$ cat src/rtl/config_loader.sv
// Serial configuration-chain loader: streams words from a valid/ready source
// into a bit-serial chain MSB first. Optional checksum stage: CONFIG_LOADER_CHECKSUM_EN.
module config_loader #(
  parameter int CHAIN_LENGTH = 24,
  parameter int WORD_WIDTH   = 8
) (
  input  logic                  clock,
  input  logic                  nreset,
  input  logic                  start,
  input  logic [WORD_WIDTH-1:0] word_in,
  input  logic                  word_valid,
  output logic                  word_ready,
  output logic                  cfg_enable,
  output logic                  cfg_data,
  output logic                  busy,
  output logic                  done,
  output logic                  error,
  output logic [2:0]            state_dbg
);

  // Handshake: word_in is taken on a rising edge where word_valid & word_ready
  // are both 1. word_ready depends only on the state (FETCH or CHECK), never on
  // word_valid; a word held with word_valid=1 stays offered until taken.

  localparam int CW  = $clog2(CHAIN_LENGTH + 1);
  localparam int WBW = $clog2(WORD_WIDTH + 1);

  typedef enum logic [2:0] {
    S_IDLE  = 3'd0,
    S_FETCH = 3'd1,
    S_SHIFT = 3'd2,
`ifdef CONFIG_LOADER_CHECKSUM_EN
    S_CHECK = 3'd3,
`endif
    S_DONE  = 3'd4
  } state_t;

  state_t                  state_q, state_d;
  logic [WORD_WIDTH-1:0]   buf_q, buf_d;
  logic [CW-1:0]           cnt_q, cnt_d;
  logic [WBW-1:0]          wb_q, wb_d;
  logic                    ready_q, ready_d;
  logic                    en_q, en_d;
  logic                    data_q, data_d;
  logic                    busy_q, busy_d;
  logic                    done_q, done_d;
  logic                    hs;
`ifdef CONFIG_LOADER_CHECKSUM_EN
  logic [WORD_WIDTH-1:0]   chk_q, chk_d;
  logic                    err_q, err_d;
`endif

  assign hs = word_valid & ready_q;

  always_comb begin
    state_d = state_q;
    buf_d   = buf_q;
    cnt_d   = cnt_q;
    wb_d    = wb_q;
    ready_d = ready_q;
    en_d    = 1'b0;
    data_d  = 1'b0;
    busy_d  = busy_q;
    done_d  = done_q;
`ifdef CONFIG_LOADER_CHECKSUM_EN
    chk_d   = chk_q;
    err_d   = err_q;
`endif
    case (state_q)
      S_IDLE, S_DONE: begin
        if (start) begin
          state_d = S_FETCH;
          ready_d = 1'b1;
          busy_d  = 1'b1;
          done_d  = 1'b0;
          cnt_d   = '0;
`ifdef CONFIG_LOADER_CHECKSUM_EN
          chk_d   = '0;
          err_d   = 1'b0;
`endif
        end
      end
      S_FETCH: begin
        if (hs) begin
          state_d = S_SHIFT;
          buf_d   = word_in;
          wb_d    = '0;
          ready_d = 1'b0;
          en_d    = 1'b1;
          data_d  = word_in[WORD_WIDTH-1];
`ifdef CONFIG_LOADER_CHECKSUM_EN
          chk_d   = chk_q ^ word_in;
`endif
        end
      end
      S_SHIFT: begin
        buf_d = buf_q << 1;
        cnt_d = cnt_q + CW'(1);
        wb_d  = wb_q + WBW'(1);
        // Chain-full wins over word-end: leftover bits of a partial word are dropped.
        if (cnt_q == CW'(CHAIN_LENGTH - 1)) begin
`ifdef CONFIG_LOADER_CHECKSUM_EN
          state_d = S_CHECK;
          ready_d = 1'b1;
`else
          state_d = S_DONE;
          busy_d  = 1'b0;
          done_d  = 1'b1;
`endif
        end else if (wb_q == WBW'(WORD_WIDTH - 1)) begin
          state_d = S_FETCH;
          ready_d = 1'b1;
        end else begin
          en_d   = 1'b1;
          data_d = buf_d[WORD_WIDTH-1];
        end
      end
`ifdef CONFIG_LOADER_CHECKSUM_EN
      S_CHECK: begin
        if (hs) begin
          err_d   = (word_in != chk_q);
          state_d = S_DONE;
          ready_d = 1'b0;
          busy_d  = 1'b0;
          done_d  = 1'b1;
        end
      end
`endif
      default: begin
        state_d = S_IDLE;
        ready_d = 1'b0;
        busy_d  = 1'b0;
        done_d  = 1'b0;
      end
    endcase
  end

  always_ff @(posedge clock or negedge nreset) begin
    if (!nreset) begin
      state_q <= S_IDLE;
      buf_q   <= '0;
      cnt_q   <= '0;
      wb_q    <= '0;
      ready_q <= 1'b0;
      en_q    <= 1'b0;
      data_q  <= 1'b0;
      busy_q  <= 1'b0;
      done_q  <= 1'b0;
`ifdef CONFIG_LOADER_CHECKSUM_EN
      chk_q   <= '0;
      err_q   <= 1'b0;
`endif
    end else begin
      state_q <= state_d;
      buf_q   <= buf_d;
      cnt_q   <= cnt_d;
      wb_q    <= wb_d;
      ready_q <= ready_d;
      en_q    <= en_d;
      data_q  <= data_d;
      busy_q  <= busy_d;
      done_q  <= done_d;
`ifdef CONFIG_LOADER_CHECKSUM_EN
      chk_q   <= chk_d;
      err_q   <= err_d;
`endif
    end
  end

  assign word_ready = ready_q;
  assign cfg_enable = en_q;
  assign cfg_data   = data_q;
  assign busy       = busy_q;
  assign done       = done_q;
  assign state_dbg  = state_q;
`ifdef CONFIG_LOADER_CHECKSUM_EN
  assign error      = err_q;
`else
  assign error      = 1'b0;
`endif

endmodule

$ cat config.mk
export PLATFORM = asap7
export DESIGN_NAME = config_loader
export DESIGN_NICKNAME = d
export VERILOG_FILES = /design/src/rtl/config_loader.sv
export SDC_FILE = /design/constraint.sdc
export NUM_CORES = 1
export LEC_CHECK = 0
export BUFFER_PORTS_ARGS = -buffer_cell BUFx2_ASAP7_75t_R
export CORE_AREA = 0.5 0.5 6.9 8.7
export CORNER = TC
export CTS_CLUSTER_SIZE = 12
export DETAILED_ROUTE_END_ITERATION = 8
export DIE_AREA = 0 0 7.4 9.2
export HOLD_SLACK_MARGIN = 15.0
export PLACE_DENSITY = 0.66
export SLEW_MARGIN = 40
export SYNTH_ARGS = -nofsm -noshare
export SYNTH_HDL_FRONTEND = slang
export SYNTH_SLANG_ARGS = --single-unit
$ cat constraint.sdc
# times in ps, capacitances in fF
create_clock -name clock -period 260 [get_ports clock]
set_clock_uncertainty 20 [all_clocks]
set_input_delay 39 -clock clock [delete_from_list [all_inputs] [get_ports clock]]
set_output_delay 39 -clock clock [all_outputs]
set_load 1 [all_outputs]
==> flow_summary.toml, run 1 <==
[run_status]
status = "complete, but fails checks"
failed_checks = "setup timing"

[setup_path]
critPathKind = "register to register"
reg2reg_depth = 6
rr_startpoint = "state_dbg[0]"
start_kind = "register"
crit_buf_inv = 2
critical-path-max-stage-delay_ps = 70
cp.arrival_ps = 278
crit_required_ps = 278
cp_max_fo = 6
endpoint_kind = "register"
worst_r2r_endpoint = "buf_q[1]"
crit_family = "flip-flops"
slowest_stage = "DFFASRHQNx1"
reg2reg_slack_ps = -0.6
path_cells = "BUFx3, INVx6, AND5x2, NAND2x1, OA211x2, AOI21x1"

[finish]
drive_above_1_share = 0.453
nNetsFinal = 227
post-route-util = 0.523
mostFrequentLayoutCell = "BUFx2"
syn2layout_area_growth_pct = 37.3
layout_common_cells = "BUFx2 (36), DFFASRHQNx1 (24), TIEHIx1 (24)"
diodes = 0
final_area_um2 = 26.8

[timing]
worst_slew_pin_slew_ps = 110
slew_headroom = 0.657
rsz0062_at_grt = "true"
hold_viol = 0
setup_violations = 1
maxSlewViolCount = 0
fin_ws_ps = -0.648
fin_setup_tns_ps = -0.648
achievable-frequency_mhz = 3840
min_period_ps = 261
finalCritPeriodShare = 1.00

[global_route]
grt_remaining_overflow = 0
use_m4 = 0.0162
gr-max-usage-layer = "M3"
grt_pass1_vias = 1451
grt_usage = 0.0723
grt_max_degree = 25
m3_usage = 0.161
grt_pass1_wl_um = 616
grt_use_m2 = 0.155

[place]
gp_congestion = 0.515
place_area_um2 = 24.3
pre_cts_ws_ps = -11.1
portBuffers = 19
dp_hpwl_um = 265

[clocking]
clockBufferDepth = 2
ctsHtreeMaxLevel = 1
cts_buffers = 3
clock_latency_ps = 51
cts_tree = "built"
cts-root-buf = "BUFx2"
clk_pin_slew_ps = 45
clock_sinks = 24

[hold_path]
min_delay_path_depth = 5
hp-start = "word_in[5]"
hold_end = "buf_q[5]"
hold_class = "input pin to register"

[synth]
synth.avg_cell_area_um2 = 0.144
synth_top_area_share = 0.467
synth-seq-area-share = 0.467
syn_inst = 135
syn_area_um2 = 19.5
synth-main-ff-cell = "DFFASRHQNx1"
ys_ff_latch = 24
async_flop_share = 1.00
synth_cell_types = 30
yosys_warnings = 1
ys_top_cells_by_area = "DFFASRHQNx1 (47%), AO21x1 (6.3%), OA211x2 (4.2%)"
synth_top_area_cell = "DFFASRHQNx1"

[route]
routed-via-count = 1457
ant_nets = 0
drt_iter0_drc = 23
routed_via_density = 5.32
remaining_drc_errors = 0
drt_wl_total_um = 371
drt_pass1_iterations = 4
routedWlPerCell_um = 1.35

[floorplan]
rows = 30
num_io_pins = 21
die-area_um2 = 68.1
initial_core_util = 0.381
die_y_um = 9.20
die_w_um = 7.40
coreArea_um2 = 51.2

[power]
sw_frac_of_total = 0.374
p_leak_nw = 20.0
clock_power_share = 0.088
peakVddDrop_mv = 3.40
p_switching_uw = 208
pwr-share-comb = 0.578
power_density_nw_per_um2 = 20800
intPower_uw = 349
seq_power_share = 0.333

[job]
maxCapViolCount = 0
-- cells in the mapped netlist, drive strengths merged (3+ instances only) --
| master | number |
|---|---|
| DFFASRHQN | 24 |
| INV | 20 |
| AO21 | 17 |
| NOR2 | 8 |
| AND2 | 7 |
| AND3 | 7 |
| BUF | 7 |
| NAND2 | 7 |
| OA211 | 7 |
| AOI21 | 6 |
| OA21 | 5 |
| OAI21 | 5 |
| OR2 | 4 |
| OR3 | 3 |
-- worst register-to-register path: stages (launching register included) --
cell and delay (ps):
DFFASRHQNx1 70, BUFx3 30, INVx6 10, AND5x2 51, NAND2x1 14, OA211x2 38, AOI21x1 14
-- per-stage QoR --
stage | hold WS [ps] | std cells | power [mW]
after floorplan | -2.16 | 158 | 0.422
after global placement | 37.3 | 247 | 0.473
after detailed placement | 37.9 | 247 | 0.480
after CTS | 17.8 | 271 | 0.545
after global routing | 18.2 | 274 | 0.576
final | 18.5 | 274 | 0.557
-- cell type report --
| class | count | area, µm² |
|---|---|---|
| Fill cell | 277 | 24.4 |
| Sequential cell | 24 | 9.10 |
| Multi-Input combinational cell | 83 | 8.79 |
| Timing Repair Buffer | 58 | 4.74 |
| Tap cell | 60 | 1.75 |
| Tie cell | 25 | 1.09 |
| Inverter | 20 | 0.991 |
| Clock buffer | 3 | 0.219 |
| Clock inverter | 1 | 0.0729 |
-- layer usage --
metal | up-vias | wire [µm]
M1 | 578 | -
M2 | 812 | 134
M3 | 59 | 207
M4 | 8 | 24
M5 | 0 | 5
M6 | 0 | 0
M7 | - | 0
-- worst max path at each step --
| stage | from | to | cells after the start |
|---|---|---|---|
| 2_1_floorplan | cnt_q[0] | word_ready | 5 |
| 3_3_place_gp | state_dbg[0] | buf_q[0] | 6 |
| 3_5_place_dp | state_dbg[0] | buf_q[1] | 5 |
| 4_1_cts | state_dbg[2] | buf_q[1] | 5 |
| 5_1_grt | state_dbg[0] | buf_q[1] | 6 |
| 6_report | state_dbg[0] | buf_q[1] | 6 |
-- flip-flops by register name, indices dropped and copies added (netlist names) --
signal / cells
wb_q: 4
state_dbg: 3
word_ready: 1
cfg_data: 1
done: 1
busy: 1
buf_q: 7
cnt_q: 5
cfg_enable: 1
-- repair_timing --
item | CTS | global route
endpoints found under the setup margin | 14 | 14
pin swaps | 2 | 5
resized for setup | 2 | 2
hold buffers | 14 | 1
setup buffers | 5 | 2
gates cloned | 1 | 0
endpoints found under the hold margin | 32 | 1
-- power groups by stage --
stage               registers, mW  logic [mW]  clock network [mW]
finish                      0.186       0.322              0.0492
global route                0.188       0.336              0.0524
CTS                         0.185       0.310              0.0497
detailed placement          0.194       0.286                   0
global placement            0.192       0.280                   0
floorplan                   0.189       0.232                   0
-- cell families after synthesis --
logic type | count (synthesis) | synth area share
and+or+nand+nor | 38 | 0.190
DFF | 24 | 0.467
AOI/OAI and AO/OA | 42 | 0.227
xor gates and xnor gates | 2 | 0.0165
buffers and inverters | 27 | 0.0957
other | 2 | 0.00449
No activity file was read; power rests on OpenSTA's default activity.
==> run 2, diff against run 1 <==
ABC_AREA = 1   (was unset)
CORE_AREA = 0.5 0.5 7.2 9   (was 0.5 0.5 6.9 8.7)
DIE_AREA = 0 0 7.7 9.5   (was 0 0 7.4 9.2)
==> run 2 against run 1 <==
Compared with the run above:
- the flow now finishes without violations
- die area increased by 7.4%
- sequential share of layout area decreased by 1.5 points
- setup slack improved by 11 ps
- non-clock buffer count decreased by 2
- synthesized area increased by 9.4%
- synthesized cell count increased by 10%
- via count decreased by 3.8%
- worst hold slack got worse by 0.70 ps
- cell area increased by 4.6%
- count of clock-buffer cells in the layout increased by 1
- critical endpoint is now word_ready
- largest cell class is now multi-input gates
- largest power group unchanged
- highest routed layer unchanged
==> flow_summary.toml, run 2 <==
[timing]
worst_slew_pin_slew_ps = 107
hold_viol = 0
setup_violations = 0
slew_headroom = 0.665
finalCritPeriodShare = 0.959
holdWs_ps = 17.8
fin_setup_tns_ps = 0
min_period_ps = 249
fin_ws_ps = 10.5
maxSlewViolCount = 0
rsz0062_at_grt = "false"
achievable-frequency_mhz = 4010

[hold_path]
hold_class = "input pin to register"
hp-start = "word_in[0]"
hold_end = "buf_q[0]"
min_delay_path_depth = 4

[clocking]
clk_pin_slew_ps = 41
cts_buffers = 3
cts-root-buf = "BUFx2"
ctsHtreeMaxLevel = 1
cts_resized = 0
clock_latency_ps = 49
clock_sinks = 24
clockBufferDepth = 2
cts_tree = "built"

[route]
drt_wl_total_um = 317
ant_nets = 0
highest_layer = "M5"
routed_via_density = 4.88
m3_length_um = 165
routed-via-count = 1401
drt-m2-wl_um = 127
drt_iter0_drc = 45
m4RoutedLength_um = 15
drt_pass1_iterations = 3
routedWlPerCell_um = 1.10
remaining_drc_errors = 0

[power]
peakVddDrop_mv = 3.71
power_density_nw_per_um2 = 19900
p_leak_nw = 19.7

[setup_path]
path_cells = "INVx1, NAND2x1, NOR2x1, NOR2x2, AOI21x1, NAND2x1, NAND2x1"
cp_common_cell = "NAND2x1"
endpoint_kind = "register"
start_kind = "register"
reg2reg_depth = 7
crit_family = "simple AND/OR/NAND/NOR gates"
rr_startpoint = "wb_q[0]"
slowest_stage = "DFFASRHQNx1"
critical-path-max-stage-delay_ps = 71
cp.arrival_ps = 262
crit_required_ps = 273
reg2reg_slack_ps = 11
worst_r2r_endpoint = "word_ready"
critPathKind = "register to register"
crit_buf_inv = 1
cp_max_fo = 4

[synth]
synthTopCellsByCount = "NOR2x1 (25), DFFASRHQNx1 (24), INVx1 (18), NAND2x1 (16), OAI21x1 (11)"
synth_top_area_cell = "DFFASRHQNx1"
async_flop_share = 1.00
ys_top_cells_by_area = "DFFASRHQNx1 (43%), NOR2x1 (10%), NAND2x1 (6.6%)"
synth_cell_types = 30
synth_most_common_cell = "NOR2x1"
ys_ff_latch = 24
synth-main-ff-cell = "DFFASRHQNx1"
synth-seq-area-share = 0.427
synth_top_area_share = 0.427
syn_inst = 149
syn_area_um2 = 21.3
synth.avg_cell_area_um2 = 0.143
yosys_warnings = 1

[finish]
largest_reg_flops = 7
nNetsFinal = 238
final_area_um2 = 28.0
regMostFlops = "buf_q"
syn2layout_area_growth_pct = 31.3
reg_top3 = "buf_q x7, cnt_q x5, wb_q x4"
drive_above_1_share = 0.387
mostFrequentLayoutCell = "BUFx2"
diodes = 0
layout_common_cells = "BUFx2 (40), NOR2x1 (25), DFFASRHQNx1 (24), TIEHIx1 (24), INVx1 (18)"

[floorplan]
die-area_um2 = 73.2
num_io_pins = 21
die_w_um = 7.70
rows = 31
coreArea_um2 = 55.6
initial_core_util = 0.383
die_y_um = 9.50

[global_route]
grt_remaining_overflow = 0
grt_pass1_wl_um = 543
grt_pass1_vias = 1334
grt_max_degree = 25
grt_usage = 0.0599

[place]
dp_hpwl_um = 248
gp_congestion = 0.479
pre_cts_ws_ps = 11.5
place_area_um2 = 26.1
portBuffers = 19

[run_status]
status = "completed"

[job]
maxCapViolCount = 0
-- run 2: what timing repair did --
item,CTS,global route
hold endpoints to repair,35,1
hold buffers,17,1
endpoints found under the setup margin,0,1
setup buffers,0,2
-- run 2: worst max-delay path by stage --
stage	cells after the start	start	to
2_1_floorplan	8	state_dbg[1]	buf_q[2]
3_3_place_gp	7	state_dbg[0]	cnt_q[0]
3_5_place_dp	7	state_dbg[0]	cnt_q[0]
4_1_cts	7	state_dbg[0]	cnt_q[0]
5_1_grt	7	state_dbg[0]	cnt_q[0]
6_report	7	wb_q[0]	word_ready
-- run 2: routing by layer --
layer  vias up  track usage
M7           -            0
M6           0            0
M5           0       0.0206
M4          17       0.0122
M3          43        0.125
M2         754        0.132
M1         587            -
-- run 2: tightest hold or removal path, stage by stage --
cell and delay, ps:
BUFx2 15, BUFx2 17, BUFx2 17, AO22x1 20
-- run 2: logic make-up (layout without fill, tap and decap cells) --
| logic type | count (synthesis) | count (layout) | share of synthesized area |
|---|---|---|---|
| and+or+nand+nor | 58 | 58 | 0.280 |
| AOI/OAI and AO/OA | 34 | 34 | 0.176 |
| buffers and inverters | 29 | 82 | 0.0978 |
| DFF | 24 | 24 | 0.427 |
| other | 2 | 25 | 0.00410 |
| xor gates and xnor gates | 2 | 2 | 0.0150 |
-- run 2: through the flow --
stage	instances	total power, mW	utilization
2_1_floorplan	172	0.439	-
3_3_place_gp	263	0.492	0.470
3_5_place_dp	263	0.493	0.470
4_1_cts	284	0.554	0.499
5_1_grt	287	0.581	0.504
6_report	287	0.558	0.504
-- run 2: layout make-up --
cell class,instances,area [µm²]
multi-input combinational,94,10.0
fill,311,27.6
timing repair buffer,56,4.48
tie,25,1.09
inverter,22,1.08
clock buffer,4,0.394
sequential,24,9.10
tap,62,1.81
-- run 2: where the power goes --
group	switching (mW)	total, mW	leakage (nW)	internal (mW)
registers	0.0259	0.167	3.73	0.141
logic	0.179	0.333	15.6	0.154
clock network	0.0331	0.0580	0.443	0.0249
==> run 3, diff against run 2 <==
RECOVER_POWER = 100   (was unset)
==> run 3 against run 2 <==
Compared with the run above:
- global-route usage is the same
- sequential power about the same
- clock power about the same
- critical path depth stayed put
- power decreased by 0.56%
- setup slack lost 0.38 ps
- critical path type unchanged
- largest cell class unchanged
- highest routed layer unchanged
==> flow_summary.toml, run 3 (same netlist as run 2, synthesis figures left out) <==
[route]
drt-m2-wl_um = 125
routedWlPerCell_um = 1.10
remaining_drc_errors = 0
drt_pass1_iterations = 3
m4RoutedLength_um = 17
routed_via_density = 4.89
m3_length_um = 164
drt_iter0_drc = 45
routed-via-count = 1402
ant_nets = 0
drt_wl_total_um = 316

[setup_path]
path_cells = "INVx1, NAND2x1, NOR2x1, NOR2x2, AOI21x1, NAND2x1, NAND2x1"
endpoint_kind = "register"
worst_r2r_endpoint = "word_ready"
cp_common_cell = "NAND2x1"
cp_max_fo = 4
start_kind = "register"
critPathKind = "register to register"
critical-path-max-stage-delay_ps = 71
crit_buf_inv = 1
reg2reg_slack_ps = 10
slowest_stage = "DFFASRHQNx1"
crit_required_ps = 273
crit_start = "wb_q[0]"
cp.arrival_ps = 262
reg2reg_depth = 7
crit_family = "simple AND/OR/NAND/NOR gates"
rr_startpoint = "wb_q[0]"

[floorplan]
die-area_um2 = 73.2
die_y_um = 9.50
rows = 31
num_io_pins = 21
die_w_um = 7.70
initial_core_util = 0.383
coreArea_um2 = 55.6

[finish]
nNetsFinal = 238
reg_top3 = "buf_q x7, cnt_q x5, wb_q x4"
mostFrequentLayoutCell = "BUFx2"
largest_reg_flops = 7
regMostFlops = "buf_q"
drive_above_1_share = 0.378
diodes = 0
nFillCells = 315
post-route-util = 0.501
layout_common_cells = "BUFx2 (42), NOR2x1 (26), DFFASRHQNx1 (24), TIEHIx1 (24), INVx1 (19)"
syn2layout_area_growth_pct = 30.8
final_area_um2 = 27.9

[clocking]
cts_resized = 0
cts-root-buf = "BUFx2"
clockBufferDepth = 2
clock_sinks = 24
cts_buffers = 3
ctsHtreeMaxLevel = 1
cts_tree = "built"
clock_latency_ps = 49
clk_pin_slew_ps = 41

[global_route]
grt_remaining_overflow = 0
grt_max_degree = 25
grt_pass1_vias = 1334
grt_usage = 0.0599
grt_pass1_wl_um = 543

[place]
gp_congestion = 0.479
pre_cts_ws_ps = 11.5
place_area_um2 = 26.1
dp_hpwl_um = 248
portBuffers = 19

[power]
power.total_uw = 555
power_density_nw_per_um2 = 19900
peakVddDrop_mv = 3.70
p_leak_nw = 19.5

[timing]
rsz0062_at_grt = "false"
finalCritPeriodShare = 0.961
maxSlewViolCount = 0
fin_setup_tns_ps = 0
achievable-frequency_mhz = 4000
fin_ws_ps = 10.2
setup_violations = 0
min_period_ps = 250
worst_slew_pin_slew_ps = 108
hold_viol = 0
slew_headroom = 0.663

[hold_path]
hold_end = "buf_q[0]"
hp-start = "word_in[0]"
min_delay_path_depth = 4
hold_class = "input pin to register"

[run_status]
status = "completed"

[job]
maxCapViolCount = 0
## run 3: cell types whose count changed in the layout (fill, tap and decap cells not counted)
cell and delta:
BUFx2 +2, NOR2x2 -1, BUFx3 -2, INVx1 +1
INVx3 -1, NOR2x1 +1
## run 3: through the flow
step / std cells / hold slack, ps
2_1_floorplan: 172 / -2.16
3_3_place_gp: 263 / 36.7
3_5_place_dp: 263 / 37.3
4_1_cts: 284 / 16.5
5_1_grt: 287 / 16.1
6_report: 287 / 17.9
## run 3: how the worst max path moves through the flow
stage | to | slack (ps) | cells after the start
finish | word_ready | 10 | 7
global route | cnt_q[0] | 0.6 | 7
CTS | cnt_q[0] | 5 | 7
detailed placement | cnt_q[0] | 12 | 7
global placement | cnt_q[0] | 13 | 7
floorplan | buf_q[2] | 15 | 8
## run 3: per-layer routing
layer,part of all wire,track usage
M7,0,0
M6,0,0
M5,0.028,0.0206
M4,0.054,0.0122
M3,0.52,0.125
M2,0.40,0.132
## run 3: repair_timing
action,4_1_cts,5_1_grt
hold endpoints to repair,35,1
setup endpoints to repair,0,1
hold buffers,17,1
setup buffers,0,2
## run 3: power breakdown
part	total [mW]	switching [mW]	internal, mW
logic	0.331	0.178	0.153
registers	0.166	0.0249	0.141
clock network	0.0579	0.0331	0.0249
total	0.555	0.236	0.319
## run 3: worst register-to-register path, stage by stage, from the launching register on
cell and delay [ps]:
DFFASRHQNx1 71, INVx1 24, NAND2x1 22, NOR2x1 27
NOR2x2 17, AOI21x1 21, NAND2x1 18, NAND2x1 14
## run 3: cell type report
type                    instances  area [µm²]  area share
multi-input cells              94        9.99       0.358
flip-flops and latches         24        9.10       0.326
repair buffers                 56        4.45       0.160
well taps                      62        1.81      0.0649
tie cells                      25        1.09      0.0392
inverters                      22        1.05      0.0377
clock buffers                   4       0.394      0.0141
